==> src/rtl/kronos_lsu_wb_bridge.sv <==
// Bridges single LSU load/store requests onto a classic Wishbone bus cycle.
// Latency: 2 cycles minimum (capture, BUS with same-cycle ack, RESP/ack), plus slave wait states.
// Backpressure: one request in flight; data_req is only sampled in IDLE, slave stalls extend BUS up to TIMEOUT cycles.
//
// Ports:
//   clk, rstz           clock and synchronous active-low reset
//   data_addr/wr_data   LSU request address and store data
//   data_mask/wr_en     LSU byte enables and store qualifier
//   data_req            LSU request, held high until data_ack
//   data_rd_data        registered load data, held until the next completion
//   data_ack            one-cycle completion pulse
//   bus_error           one-cycle pulse alongside data_ack on slave error or timeout
//   wb_*_o / wb_*_i     Wishbone master signals (adr, dat, sel, we, cyc, stb / dat, ack, err)

module kronos_lsu_wb_bridge #(
   parameter int unsigned TIMEOUT = 255
) (
   input  logic        clk,
   input  logic        rstz,
   input  logic [31:0] data_addr,
   input  logic [31:0] data_wr_data,
   input  logic [3:0]  data_mask,
   input  logic        data_wr_en,
   input  logic        data_req,
   output logic [31:0] data_rd_data,
   output logic        data_ack,
   output logic        bus_error,
   output logic [31:0] wb_adr_o,
   output logic [31:0] wb_dat_o,
   output logic [3:0]  wb_sel_o,
   output logic        wb_we_o,
   output logic        wb_cyc_o,
   output logic        wb_stb_o,
   input  logic [31:0] wb_dat_i,
   input  logic        wb_ack_i,
   input  logic        wb_err_i
);

   typedef enum logic [1:0] {
      ST_IDLE = 2'd0,
      ST_BUS  = 2'd1,
      ST_RESP = 2'd2
   } state_t;

   // Last BUS cycle index before the transfer is forcibly ended.
   localparam logic [15:0] CNT_LAST = 16'(TIMEOUT - 1);

   state_t      state_q;
   logic [15:0] cnt_q;
   logic        err_q;
   logic [31:0] adr_q;
   logic [31:0] dat_q;
   logic [3:0]  sel_q;
   logic        we_q;
   logic        cyc_q;
   logic        ack_q;
   logic [31:0] rd_q;

   logic        timeout_hit;

   assign timeout_hit = (cnt_q == CNT_LAST);

   always_ff @(posedge clk) begin
      if (!rstz) begin
         state_q <= ST_IDLE;
         cnt_q   <= '0;
         err_q   <= 1'b0;
         adr_q   <= '0;
         dat_q   <= '0;
         sel_q   <= '0;
         we_q    <= 1'b0;
         cyc_q   <= 1'b0;
         ack_q   <= 1'b0;
         rd_q    <= '0;
      end else begin
         case (state_q)
            ST_IDLE: begin
               if (data_req) begin
                  adr_q   <= data_addr;
                  dat_q   <= data_wr_data;
                  sel_q   <= data_mask;
                  we_q    <= data_wr_en;
                  cyc_q   <= 1'b1;
                  cnt_q   <= '0;
                  state_q <= ST_BUS;
               end
            end

            ST_BUS: begin
               // Error and timeout share one exit; error outranks a simultaneous ack.
               if (wb_err_i || (!wb_ack_i && timeout_hit)) begin
                  rd_q    <= '0;
                  err_q   <= 1'b1;
                  cyc_q   <= 1'b0;
                  ack_q   <= 1'b1;
                  state_q <= ST_RESP;
               end else if (wb_ack_i) begin
                  rd_q    <= we_q ? 32'h0 : wb_dat_i;
                  cyc_q   <= 1'b0;
                  ack_q   <= 1'b1;
                  state_q <= ST_RESP;
               end else begin
                  cnt_q <= cnt_q + 16'd1;
               end
            end

            ST_RESP: begin
               // The error flag doubles as the registered bus_error pulse.
               ack_q   <= 1'b0;
               err_q   <= 1'b0;
               state_q <= ST_IDLE;
            end

            default: begin
               cyc_q   <= 1'b0;
               ack_q   <= 1'b0;
               err_q   <= 1'b0;
               state_q <= ST_IDLE;
            end
         endcase
      end
   end

   assign wb_adr_o     = adr_q;
   assign wb_dat_o     = dat_q;
   assign wb_sel_o     = sel_q;
   assign wb_we_o      = we_q;
   assign wb_cyc_o     = cyc_q;
   assign wb_stb_o     = cyc_q;
   assign data_rd_data = rd_q;
   assign data_ack     = ack_q;
   assign bus_error    = err_q;

endmodule

==> config.mk <==
export PLATFORM = asap7
export DESIGN_NAME = kronos_lsu_wb_bridge
export DESIGN_NICKNAME = d
export VERILOG_FILES = /design/src/rtl/kronos_lsu_wb_bridge.sv
export SDC_FILE = /design/constraint.sdc
export NUM_CORES = 1
export LEC_CHECK = 0
export ABC_CLOCK_PERIOD_IN_PS = 335
export BUFFER_PORTS_ARGS = -buffer_cell BUFx2_ASAP7_75t_R
export CORE_MARGIN = 1
export CORE_UTILIZATION = 30
export CORNER = BC
export DETAILED_ROUTE_END_ITERATION = 6
export GPL_TIMING_DRIVEN = 0
export SLEW_MARGIN = 15
export SYNTH_ARGS = -nofsm -noshare
export SYNTH_HDL_FRONTEND = slang
export SYNTH_SLANG_ARGS = --single-unit
==> constraint.sdc <==
# times in ps, capacitances in fF
create_clock -name clk -period 335 [get_ports clk]
set_input_delay 50.25 -clock clk [delete_from_list [all_inputs] [get_ports clk]]
set_output_delay 50.25 -clock clk [all_outputs]
set_load 1 [all_outputs]
Word level (Yosys, flattened, before mapping)
Cells that the tools add are included.
{"block": "totals", "reg_bits": 122, "word_cells": 54}
{"block": "classes", "eq_ne": 8, "bitwise_logic": 2, "add_sub_neg": 1, "muxes": 20, "reduce_logical": 13}
{"op": "32-bit two-way mux", "count": 3}
{"op": "16-bit two-way mux", "count": 3}
{"op": "16-bit one-hot mux with 2 select lines", "count": 1}
{"op": "16-bit by 1-bit adder with 16-bit output, second input constant", "count": 1}
{"op": "16-bit by 8-bit == test with 1-bit output, second input constant", "count": 1}
{"op": "2-bit AND reduction", "count": 5}
{"op": "2-bit != test, second input constant", "count": 4}
{"op": "1-bit two-way mux", "count": 6}
{"op": "2-bit two-way mux", "count": 3}
{"op": "1-bit one-hot mux with 2 select lines", "count": 2}
{"op": "2-bit one-hot mux with 2 select lines", "count": 1}
{"op": "4-bit AND reduction", "count": 1}
{"op": "2-bit nonzero test", "count": 2}
{"op": "3-bit != test, second input constant", "count": 1}
{"op": "1-bit one-hot mux with 3 select lines", "count": 1}
{"op": "3-bit AND reduction", "count": 1}
{"op": "2-bit by 1-bit == test with 1-bit output, second input constant", "count": 1}
{"op": "2-bit == test, second input constant", "count": 1}
{"op": "2-bit zero test", "count": 1}
{"op": "1-bit NOT", "count": 2}
{"op": "1-bit logical AND", "count": 1}
{"op": "1-bit zero test", "count": 1}
{"op": "1-bit logical OR", "count": 1}

Longest topological paths before layout
Gate-level depths: netlist (run 1).
{"block": "depth", "ltp_word": 5, "ltp_mapped": 7}

Least setup slack after synthesis (run 1)
Ideal clock, no wire load.
{"block": "synth_path", "path_kind": "register -> register", "from": "reg cnt_q[0]", "to": "reg cnt_q[0]", "t_arrival_ps": 190.1, "path_slack_ps": 129.9, "setup_ps": 15.0, "path_stages_with_launch": 8, "period_less_slack_ps": 205.1, "t_required_ps": 320.0, "path_cell_list": "DFFHQNx1 -> AND4x1 -> AND4x1 -> AOI21x1 -> AOI21x1 -> BUFx4f -> AND3x1 -> AO21x2"}
{"block": "synth_between", "elab_chain_cells": 5}
{"item": "start: declaration", "line_no": "49", "text": "logic [15:0] cnt_q;"}
{"item": "start signal: assignment", "line_no": "103", "text": "cnt_q <= cnt_q + 16'd1;"}
{"item": "branches (longest 5 deep; another with 16-bit by 1-bit adder with 16-bit output)"}
Several ways; the timed one is not identified. The select of a mux whose other input is x is not followed.
A chain may end at the register's enable or synchronous reset.

Worst setup path after layout (run 1)
{"block": "layout_path", "from": "reg cnt_q[0]", "to": "reg cnt_q[3]"}
The elaborated chain is that of the path after synthesis.

==> out/metrics.yaml, run 1 <==
cts:
  clk_latency_ps: 62
  htreeDepth: 4
  cts_sinks: 122
  cts-root-buf: "BUFx4"
  postCtsSetupBuffers: 0
  clk_pin_slew_ps: 11
  clk_path_buf_depth: 2
  cts_buffers: 17
  cts_tree: "done"
setup_path:
  path_class: "reg -> reg"
  crit_fanout: 10
  worst_ep_required_time_ps: 392
  cp-start-kind: "register"
  cp-end-kind: "register"
  worstPathArrival_ps: 276
  worst-r2r-setup-slack_ps: 116
timing:
  finalCritPeriodShare_pct: 65.3
  tightest_slew_ps: 66.6
  relSlewSlack_pct: 79.2
  fin_crit_ps: 219
  clock_skew_ps: 3.68
  rsz0062_at_grt: "false"
  finalSetupTns_ps: 0
  max_freq_mhz: 4570
  setup_viol: 0
  fin_ws_ps: 116
  hold_violations: 0
  maxSlewViolCount: 0
layout:
  diodes: 0
  drive_above_1_share_pct: 58.1
  layout_commonest_cell: "BUFx2"
  final_area_um2: 97.8
  syn_to_final_growth_pct: 39.3
  nFillCells: 1159
  layout_common_cells: "BUFx2 (278), DFFHQNx1 (122), INVx1 (119)"
  layout.nets: 899
  utilization_pct: 42.5
place:
  dp_hpwl_um: 1330
  placed_area_um2: 88.7
  io_buffers: 210
  pre_cts_slack_ps: 114
  place.gp.congestion: 0.567
synthesis:
  synth_fp_nets: 638
  ys_seq_area_share_pct: 50.7
  ys_warn_count: 1
  ys_types: 26
  synth.cell_area_um2: 70.2
  avgSynthCellArea_um2: 0.132
  synthCells: 532
  synth.ff_latch_count: 122
drt:
  num_vias: 5766
  drc: 0
  vias_per_cell: 6.28
  first_pass_iters: 2
  routed_wl_um: 1780
  drtIter0Drc: 95
  final_antenna_net_count: 0
  wl_per_cell_um: 1.94
power:
  switching_share_pct: 22.9
  p_total_uw: 1580
  powerDensity_mw_per_mm2: 16200
  clockPowerShare_pct: 48.6
  p_int_uw: 1220
  p_comb_share_pct: 13.3
  leakagePower_uw: 0.0624
  ir_worst_vdd_mv: 3.96
  p_seq_share_pct: 38.1
  switchingPower_uw: 362
global_route:
  grt_pass1_vias: 5359
  grt_start_max_net_pins: 17
  grt_first_pass_wirelength_um: 2720
  grt_overflow_total: 0
  grt_usage_pct: 7.15
die:
  start_util_pct: 30.5
  die_area_um2: 299
  chipWidth_um: 17.3
  io_pins: 211
  die_height_um: 17.3
  rows: 56
  core_um2: 230
flow_run:
  max_cap_violations: 0
status:
  status: "completed"
worst_hold_path:
  hp-class: "in -> reg"
[final cells by class]
type                            count  area [µm²]  share of cell area, %
Sequential cell                   122        35.6                   36.4
Multi-Input combinational cell    254        26.6                   27.2
Timing Repair Buffer              242        17.6                   18.0
Clock buffer                       25        5.82                   5.95
Inverter                          119        5.21                   5.32
Tap cell                          112        3.27                   3.34
Buffer                             37        2.74                   2.80
Clock inverter                      7       0.875                  0.895
[registers in the layout, indices dropped and copies added (netlist names)]
register      cells
state_q           2
data_rd_data     32
data_ack          1
wb_adr_o         32
wb_cyc_o          1
wb_dat_o         32
cnt_q            16
wb_we_o           1
wb_sel_o          4
bus_error         1
[power groups by stage]
| stage | logic (µW) | clock network (µW) | registers [µW] |
|---|---|---|---|
| 2_1_floorplan | 125 | 0 | 618 |
| 3_3_place_gp | 204 | 0 | 619 |
| 3_5_place_dp | 204 | 0 | 619 |
| 4_1_cts | 213 | 778 | 603 |
| 5_1_grt | 222 | 798 | 603 |
| 6_report | 211 | 768 | 603 |
[cells by family after synthesis]
| family | after synthesis | share of synthesized area, % |
|---|---|---|
| flops | 122 | 50.7 |
| compound gates | 136 | 22.6 |
| simple gates | 118 | 15.4 |
| buf+inv | 156 | 11.3 |
[synthesized netlist by cell type]
cell	n	share of area (%)
AND2x2	6	0.75
AND3x1	8	1.0
AND4x1	5	0.73
AND5x1	3	0.50
AO21x1	8	1.0
AO21x2	1	0.15
AO32x1	37	6.2
AOI211x1	3	0.75
AOI21x1	5	0.83
BUFx2	36	3.7
BUFx4f	1	0.17
DFFHQNx1	122	51
INVx1	119	7.4
NAND2x1	5	0.62
NAND3x1	1	0.23
NOR2x1	8	1.0
NOR3x1	2	0.46
OA211x2	74	12
OA21x2	4	0.58
OA31x2	1	0.31
OAI21x1	3	0.50
OR2x2	69	8.6
OR3x1	5	0.62
OR3x2	1	0.15
OR4x1	4	0.58
OR4x2	1	0.17
[timing repair]
item,in CTS,in global routing
hold endpoints to repair,31,1
hold buffers,31,1
gates resized for setup,0,0
[path summary, 6_finish.rpt]
path	from	to	cells past startpoint
max	cnt_q[0]	cnt_q[3]	7
min	data_addr[11]	wb_adr_o[11]	2
max reg2reg	cnt_q[0]	cnt_q[3]	7
min reg2reg	cnt_q[6]	cnt_q[6]	1
[metrics by stage]
stage               hold slack [ps]  instances
floorplan                      42.3        532
global placement               43.9        854
detailed placement             43.6        854
CTS                           0.280        917
global route                   7.21        918
finish                         10.0        918
[metal layers]
layer  wire (µm)  share of wire, %  GRT usage, %
M7             0                 0             0
M6             0                 0             0
M5            86               4.8          2.53
M4           235                13          4.36
M3           719                40          12.0
M2           742                42          16.6
[critical path, cell delays in order, from the launching register on]
cell and delay (ps):
DFFHQNx1 53, AND4x1 26, AND4x1 24, AOI21x1 16, AOI21x1 32, BUFx4f 27
OAI21x1 7, OA211x2 26
Power figures use the tool's default switching activity.
==> run 2, diff against run 1 <==
Settings changed: ABC_AREA from default to 1, ABC_CLOCK_PERIOD_IN_PS 335 to 200.
Clock period 335 ps to 200 ps, I/O delays scaled along.
==> out/metrics.yaml, run 2 <==
status:
  status: "completed"
timing:
  finalCritPeriodShare_pct: 98.5  # +33 points
  finalSetupTns_ps: 0  # unchanged
  hold_violations: 0  # unchanged
  maxSlewViolCount: 0  # unchanged
  clock_skew_ps: 3.53  # -0.157 ps
  rsz0062_at_grt: "true"
  max_freq_mhz: 5080  # +11%
  tightest_slew_ps: 53.8  # -12.8 ps
  setup_viol: 0  # unchanged
  fin_crit_ps: 197  # -21.9 ps
  fin_ws_ps: 3.09  # -113 ps
  relSlewSlack_pct: 83.2  # +4.0 points
setup_path:
  cp-end-kind: "register"
  crit_path_end: "cnt_q[4]"
  crit_fanout: 10  # unchanged
  cp-start-kind: "register"
  worstPathArrival_ps: 246  # -30 ps
  worst_ep_required_time_ps: 249  # -143 ps
  path_class: "reg -> reg"
  path_cells: "NOR2x1 > INVx1 > NOR2x1 > NAND3x1 > OAI21x1 > BUFx3 > OAI21x1 > BUFx6f > NAND2x1 > AOI21x1"
  worst-r2r-setup-slack_ps: 3  # -113 ps
  r2r_cells: 10  # +3
  r2r-start: "cnt_q[2]"
  max_stage_delay_ps: 46  # -6 ps
  slowest_stage: "DFFHQNx2"
  critPathLaunch: "cnt_q[2]"
  r2r-end: "cnt_q[4]"
global_route:
  grt_usage_pct: 7.55  # +0.40 points
  grt_first_pass_wirelength_um: 3570  # +31%
  grt_start_max_net_pins: 17  # unchanged
  grt_pass1_vias: 7461  # +39%
  grt_overflow_total: 0  # unchanged
cts:
  cts_buffers: 17  # unchanged
  cts_tree: "done"
  cts-root-buf: "BUFx4"
  clk_path_buf_depth: 2  # unchanged
  htreeDepth: 4  # unchanged
  clk_latency_ps: 62  # about the same
  cts_sinks: 122  # unchanged
  clk_pin_slew_ps: 15  # +4 ps
synthesis:
  ys_top_cells_by_area: "DFFHQNx1 (39%), OA21x2 (16%), OAI21x1 (9.5%)"
  ys_seq_area_share_pct: 39.5  # -11 points
  synth_top_area_share_pct: 39.5  # -11 points
  synth_fp_nets: 854  # +34%
  synthCells: 748  # +41%
  synth-main-ff-cell: "DFFHQNx1"
  synth.cell_area_um2: 90.1  # +28%
  avgSynthCellArea_um2: 0.120  # -8.7%
  synthTopCellsByCount: "OA21x2 (141), INVx1 (136), DFFHQNx1 (122), NOR2x1 (74), OAI21x1 (73)"
  ys_warn_count: 1  # unchanged
  post-synth-top-count-cell: "OA21x2"
  ys_types: 15  # -42%
  synth.ff_latch_count: 122  # unchanged
  synthArstFlopShare_pct: 0  # unchanged
  yosys.area.top_type: "DFFHQNx1"
layout:
  syn_to_final_growth_pct: 45.9
  diodes: 0  # unchanged
  layout_common_cells: "BUFx2 (418), OA21x2 (141), INVx1 (133)"
  utilization_pct: 44.7  # +2.2 points
  drive_above_1_share_pct: 56.1  # -2.0 points
  nFillCells: 1512  # +30%
  stdcell_count: 1313  # +43%
  layout_commonest_cell: "BUFx2"
  layout.nets: 1280  # +42%
  multi_input_area_um2: 45.3  # +70%
  seq_area_um2: 35.7  # +0.37%
place:
  dp_hpwl_um: 1640  # +23%
  dp.cells: 1084  # +27%
  place.gp.congestion: 0.561  # -1.0%
  io_buffers: 210  # unchanged
  pre_cts_slack_ps: -35.0  # -149 ps
power:
  leakagePower_uw: 0.0814  # +31%
  powerDensity_mw_per_mm2: 20400  # +26%
  ir_worst_vdd_mv: 7.16  # +81%
drt:
  drc: 0  # unchanged
  m2_length_um: 881  # +19%
  num_vias: 7693  # +33%
  final_antenna_net_count: 0  # unchanged
  highest_layer: "M5"
  drtIter0Drc: 62  # -35%
  wl_per_cell_um: 1.76  # -9.5%
  vias_per_cell: 5.86  # -6.7%
  m4_wirelength_um: 182  # -23%
  routed_wl_um: 2310  # +30%
  first_pass_iters: 4  # +2
  m3_length_um: 1120  # +55%
die:
  core_um2: 294  # +28%
  start_util_pct: 30.6  # +0.17 points
  chipWidth_um: 19.3  # +12%
  io_pins: 211  # unchanged
  die_area_um2: 374  # +25%
  die_height_um: 19.3  # +12%
  rows: 63  # +13%
worst_hold_path:
  hp-class: "in -> reg"
flow_run:
  max_cap_violations: 0  # unchanged
run 2: changes by cell type after synthesis, moves of 12 or more:
cell,change
OR2x2,-69
AOI21x1,+48
INVx1,+17
OAI21x1,+70
BUFx2,+12
OA211x2,-74
NAND2x1,+66
NOR2x1,+66
OA21x2,+137
AO32x1,-37
run 2: where the power goes:
| part | total (µW) | switching [µW] | internal (µW) |
|---|---|---|---|
| Combinational | 608 | 294 | 314 |
| Clock | 1050 | 501 | 546 |
| Sequential | 1020 | 20.5 | 1000 |
run 2: per-stage QoR:
step | instance area [µm²] | total power (µW) | hold slack [ps]
floorplan | 90.6 | 1410 | 35.6
global placement | 110 | 1570 | 43.4
detailed placement | 110 | 1570 | 43.7
CTS | 129 | 2680 | 2.69
global route | 131 | 2750 | 0.425
finish | 131 | 2680 | 3.66
run 2: final cells by class:
cell class | instances | share of cell area [%]
Buffer | 54 | 3.58
Clock buffer | 18 | 2.65
Clock inverter | 14 | 1.85
Multi-Input combinational cell | 436 | 34.5
Sequential cell | 122 | 27.2
Timing Repair Buffer | 407 | 22.9
Tap cell | 126 | 2.80
Inverter | 136 | 4.56
run 2: how the worst min path moves through the flow:
stage	from	endpoint	cells after the start	slack [ps]
2_1_floorplan	data_addr[0]	wb_adr_o[0]	1	36
3_3_place_gp	data_rd_data[7]	data_rd_data[7]	3	43
3_5_place_dp	data_rd_data[24]	data_rd_data[24]	3	44
4_1_cts	data_wr_data[5]	wb_dat_o[5]	4	3
5_1_grt	data_wr_data[12]	wb_dat_o[12]	4	0.4
6_report	data_addr[28]	wb_adr_o[28]	4	4
run 2: timing repair:
item / 4_1_cts / 5_1_grt
cloned: 0 / 2
hold endpoints to repair: 101 / 0
setup buffers: 12 / 14
resized for setup: 21 / 15
pin swaps: 5 / 6
endpoints found under the setup margin: 74 / 58
hold buffers: 170 / 0
run 2: worst max-delay path: cells and delay by family (launching register included):
| family | cells | cell delay, ps |
|---|---|---|
| buffers and inverters | 3 | 49 |
| DFF | 1 | 46 |
| and+or+nand+nor | 4 | 46 |
| AOI/OAI and AO/OA | 3 | 39 |
run 2: cell families after synthesis:
family,Yosys count,synth area share (%)
XOR/XNOR,5,0.890
AO/OA/AOI/OAI,268,32.4
AND/OR/NAND/NOR,163,16.2
buffers and inverters,190,11.1
flip-flops,122,39.5
run 2: per-layer routing:
layer | vias up | GRT usage (%)
M6 | 0 | 0
M7 | - | 0
M3 | 373 | 15.3
M2 | 3971 | 15.9
M5 | 0 | 3.02
M1 | 3199 | -
M4 | 150 | 2.67
==> run 3, diff against run 2 <==
Settings changed: CELL_PAD_IN_SITES_DETAIL_PLACEMENT from default to 0, CELL_PAD_IN_SITES_GLOBAL_PLACEMENT from default to 1, PLACE_DENSITY_LB_ADDON from default to 0.1.
==> out/metrics.yaml, run 3 (synthesis results as in run 2) <==
status:
  status: "completed"
place:
  io_buffers: 210  # unchanged
  placed_area_um2: 110  # unchanged
  place.gp.congestion: 0.546  # -2.7%
  dp_hpwl_um: 1710  # +4.6%
global_route:
  grt_first_pass_wirelength_um: 3620  # +1.3%
  grt_pass1_vias: 7434  # -0.36%
  grt_overflow_total: 0  # unchanged
  grt_start_max_net_pins: 17  # unchanged
  grt_usage_pct: 7.70  # +0.15 points
timing:
  max_freq_mhz: 5110  # +0.54%
  rsz0062_at_grt: "true"
  hold_violations: 0  # unchanged
  tightest_slew_ps: 53.0  # -0.834 ps
  fin_crit_ps: 196  # -1.07 ps
  setup_viol: 0  # unchanged
  relSlewSlack_pct: 83.5  # +0.26 points
  finalCritPeriodShare_pct: 97.9  # -0.53 points
  maxSlewViolCount: 0  # unchanged
  clock_skew_ps: 4.55  # +1.02 ps
cts:
  cts_buffers: 17  # unchanged
  cts_tree: "done"
  clk_latency_ps: 63  # about the same
  cts-root-buf: "BUFx4"
  clk_path_buf_depth: 2  # unchanged
  cts_sinks: 122  # unchanged
  htreeDepth: 4  # unchanged
  clk_pin_slew_ps: 15  # about the same
drt:
  drtIter0Drc: 68  # +9.7%
  final_antenna_net_count: 0  # unchanged
  vias_per_cell: 5.73  # -2.2%
  drc: 0  # unchanged
  m2_length_um: 981  # +11%
  routed_wl_um: 2350  # +1.6%
  m4_wirelength_um: 173  # -4.9%
  num_vias: 7517  # -2.3%
  m3_length_um: 1070  # -4.0%
  wl_per_cell_um: 1.79  # +1.7%
  first_pass_iters: 3  # -1
die:
  die_area_um2: 374  # unchanged
  die_height_um: 19.3  # unchanged
  start_util_pct: 30.6  # unchanged
  io_pins: 211  # unchanged
  chipWidth_um: 19.3  # unchanged
  rows: 63  # unchanged
  core_um2: 294  # unchanged
setup_path:
  worstPathArrival_ps: 253  # +8 ps
  crit_buf_inv: 3  # unchanged
  cp-start-kind: "register"
  cp-end-kind: "register"
  max_stage_delay_ps: 48  # +2 ps
  path_class: "reg -> reg"
  path_cells: "NOR2x1 > AND3x1 > INVx1 > OAI21x1 > BUFx3 > NOR2x2 > BUFx6f > OAI21x1 > AOI21x1"
  crit_fanout: 10  # unchanged
  cp_top_family: "simple AND/OR/NAND/NOR gates"
  worst-r2r-setup-slack_ps: 4  # about the same
  crit_top_cell: "OAI21x1"
  slowest_stage: "DFFHQNx2"
  worst_ep_required_time_ps: 257  # +9 ps
layout:
  layout_common_cells: "BUFx2 (421), OA21x2 (141), INVx1 (133)"
  syn_to_final_growth_pct: 44.9
  layout.nets: 1280  # unchanged
  final_area_um2: 131  # -0.67%
  layout_commonest_cell: "BUFx2"
  diodes: 0  # unchanged
  drive_above_1_share_pct: 55.6  # -0.54 points
power:
  leakagePower_uw: 0.0805  # -1.2%
  p_total_uw: 2620  # -2.1%
  ir_worst_vdd_mv: 5.89  # -18%
  powerDensity_mw_per_mm2: 20100  # -1.4%
flow_run:
  max_cap_violations: 0  # unchanged
worst_hold_path:
  hp-class: "in -> reg"
run 3: changes by cell type in the layout (fill, tap and decap cells not counted), moves of 3 or more:
cell,delta
BUFx2,+3
NOR2x2,-5
BUFx3,-3
INVx5,+3
NOR2x1,+5
run 3: final timing paths:
check | startpoint | cells past startpoint | endpoint
setup / recovery | cnt_q[5] | 9 | data_rd_data[26]
hold reg to reg | data_rd_data[24] | 3 | data_rd_data[24]
setup reg to reg | cnt_q[5] | 9 | data_rd_data[26]
hold / removal | data_wr_data[24] | 4 | wb_dat_o[24]
run 3: cell type report:
cell class | count | area [µm²]
clock buffer | 17 | 3.37
buffer | 54 | 4.51
clock inverter | 14 | 2.23
multi-input combinational | 436 | 45.0
sequential | 122 | 35.7
timing repair buffer | 407 | 30.1
inverter | 136 | 5.99
fill | 1608 | 163
tap | 126 | 3.67
run 3: tightest hold or removal path, stage by stage:
cell	delay, ps
BUFx2	10
BUFx2	12
BUFx2	12
OA21x2	16
run 3: metrics by stage:
stage	setup WS [ps]	TNS, ps	util, %	std cells	hold slack [ps]
floorplan	-7.47	-71.4	-	748	35.6
global placement	-35.4	-1304	37.3	1084	43.1
detailed placement	-33.9	-1284	37.3	1084	43.3
CTS	0.0432	0	43.8	1294	2.25
global route	-1.97	-12.4	44.4	1312	0.731
finish	4.16	0	44.4	1312	4.00
run 3: repair_timing:
action,in CTS,in global routing
gates resized for setup,17,9
gates cloned,0,1
hold buffers,170,2
setup buffers,9,15
endpoints found under the hold margin,101,2
setup endpoints to repair,104,57
pin swaps,4,3
run 3: metal layers:
metal  global-route usage [%]  vias up  part of all wire, %
M5                       2.80        2                  5.0
M2                       17.1     3847                   42
M7                          0        -                    0
M3                       14.9      331                   46
M6                          0        0                    0
M1                          -     3198                    -
M4                       2.88      139                  7.4
run 3: where the power goes:
group | leakage, µW | internal, µW | total, µW | switching [µW]
Clock | 0.00431 | 524 | 997 | 473
Combinational | 0.0560 | 311 | 601 | 290
Sequential | 0.0202 | 1000 | 1020 | 20.4
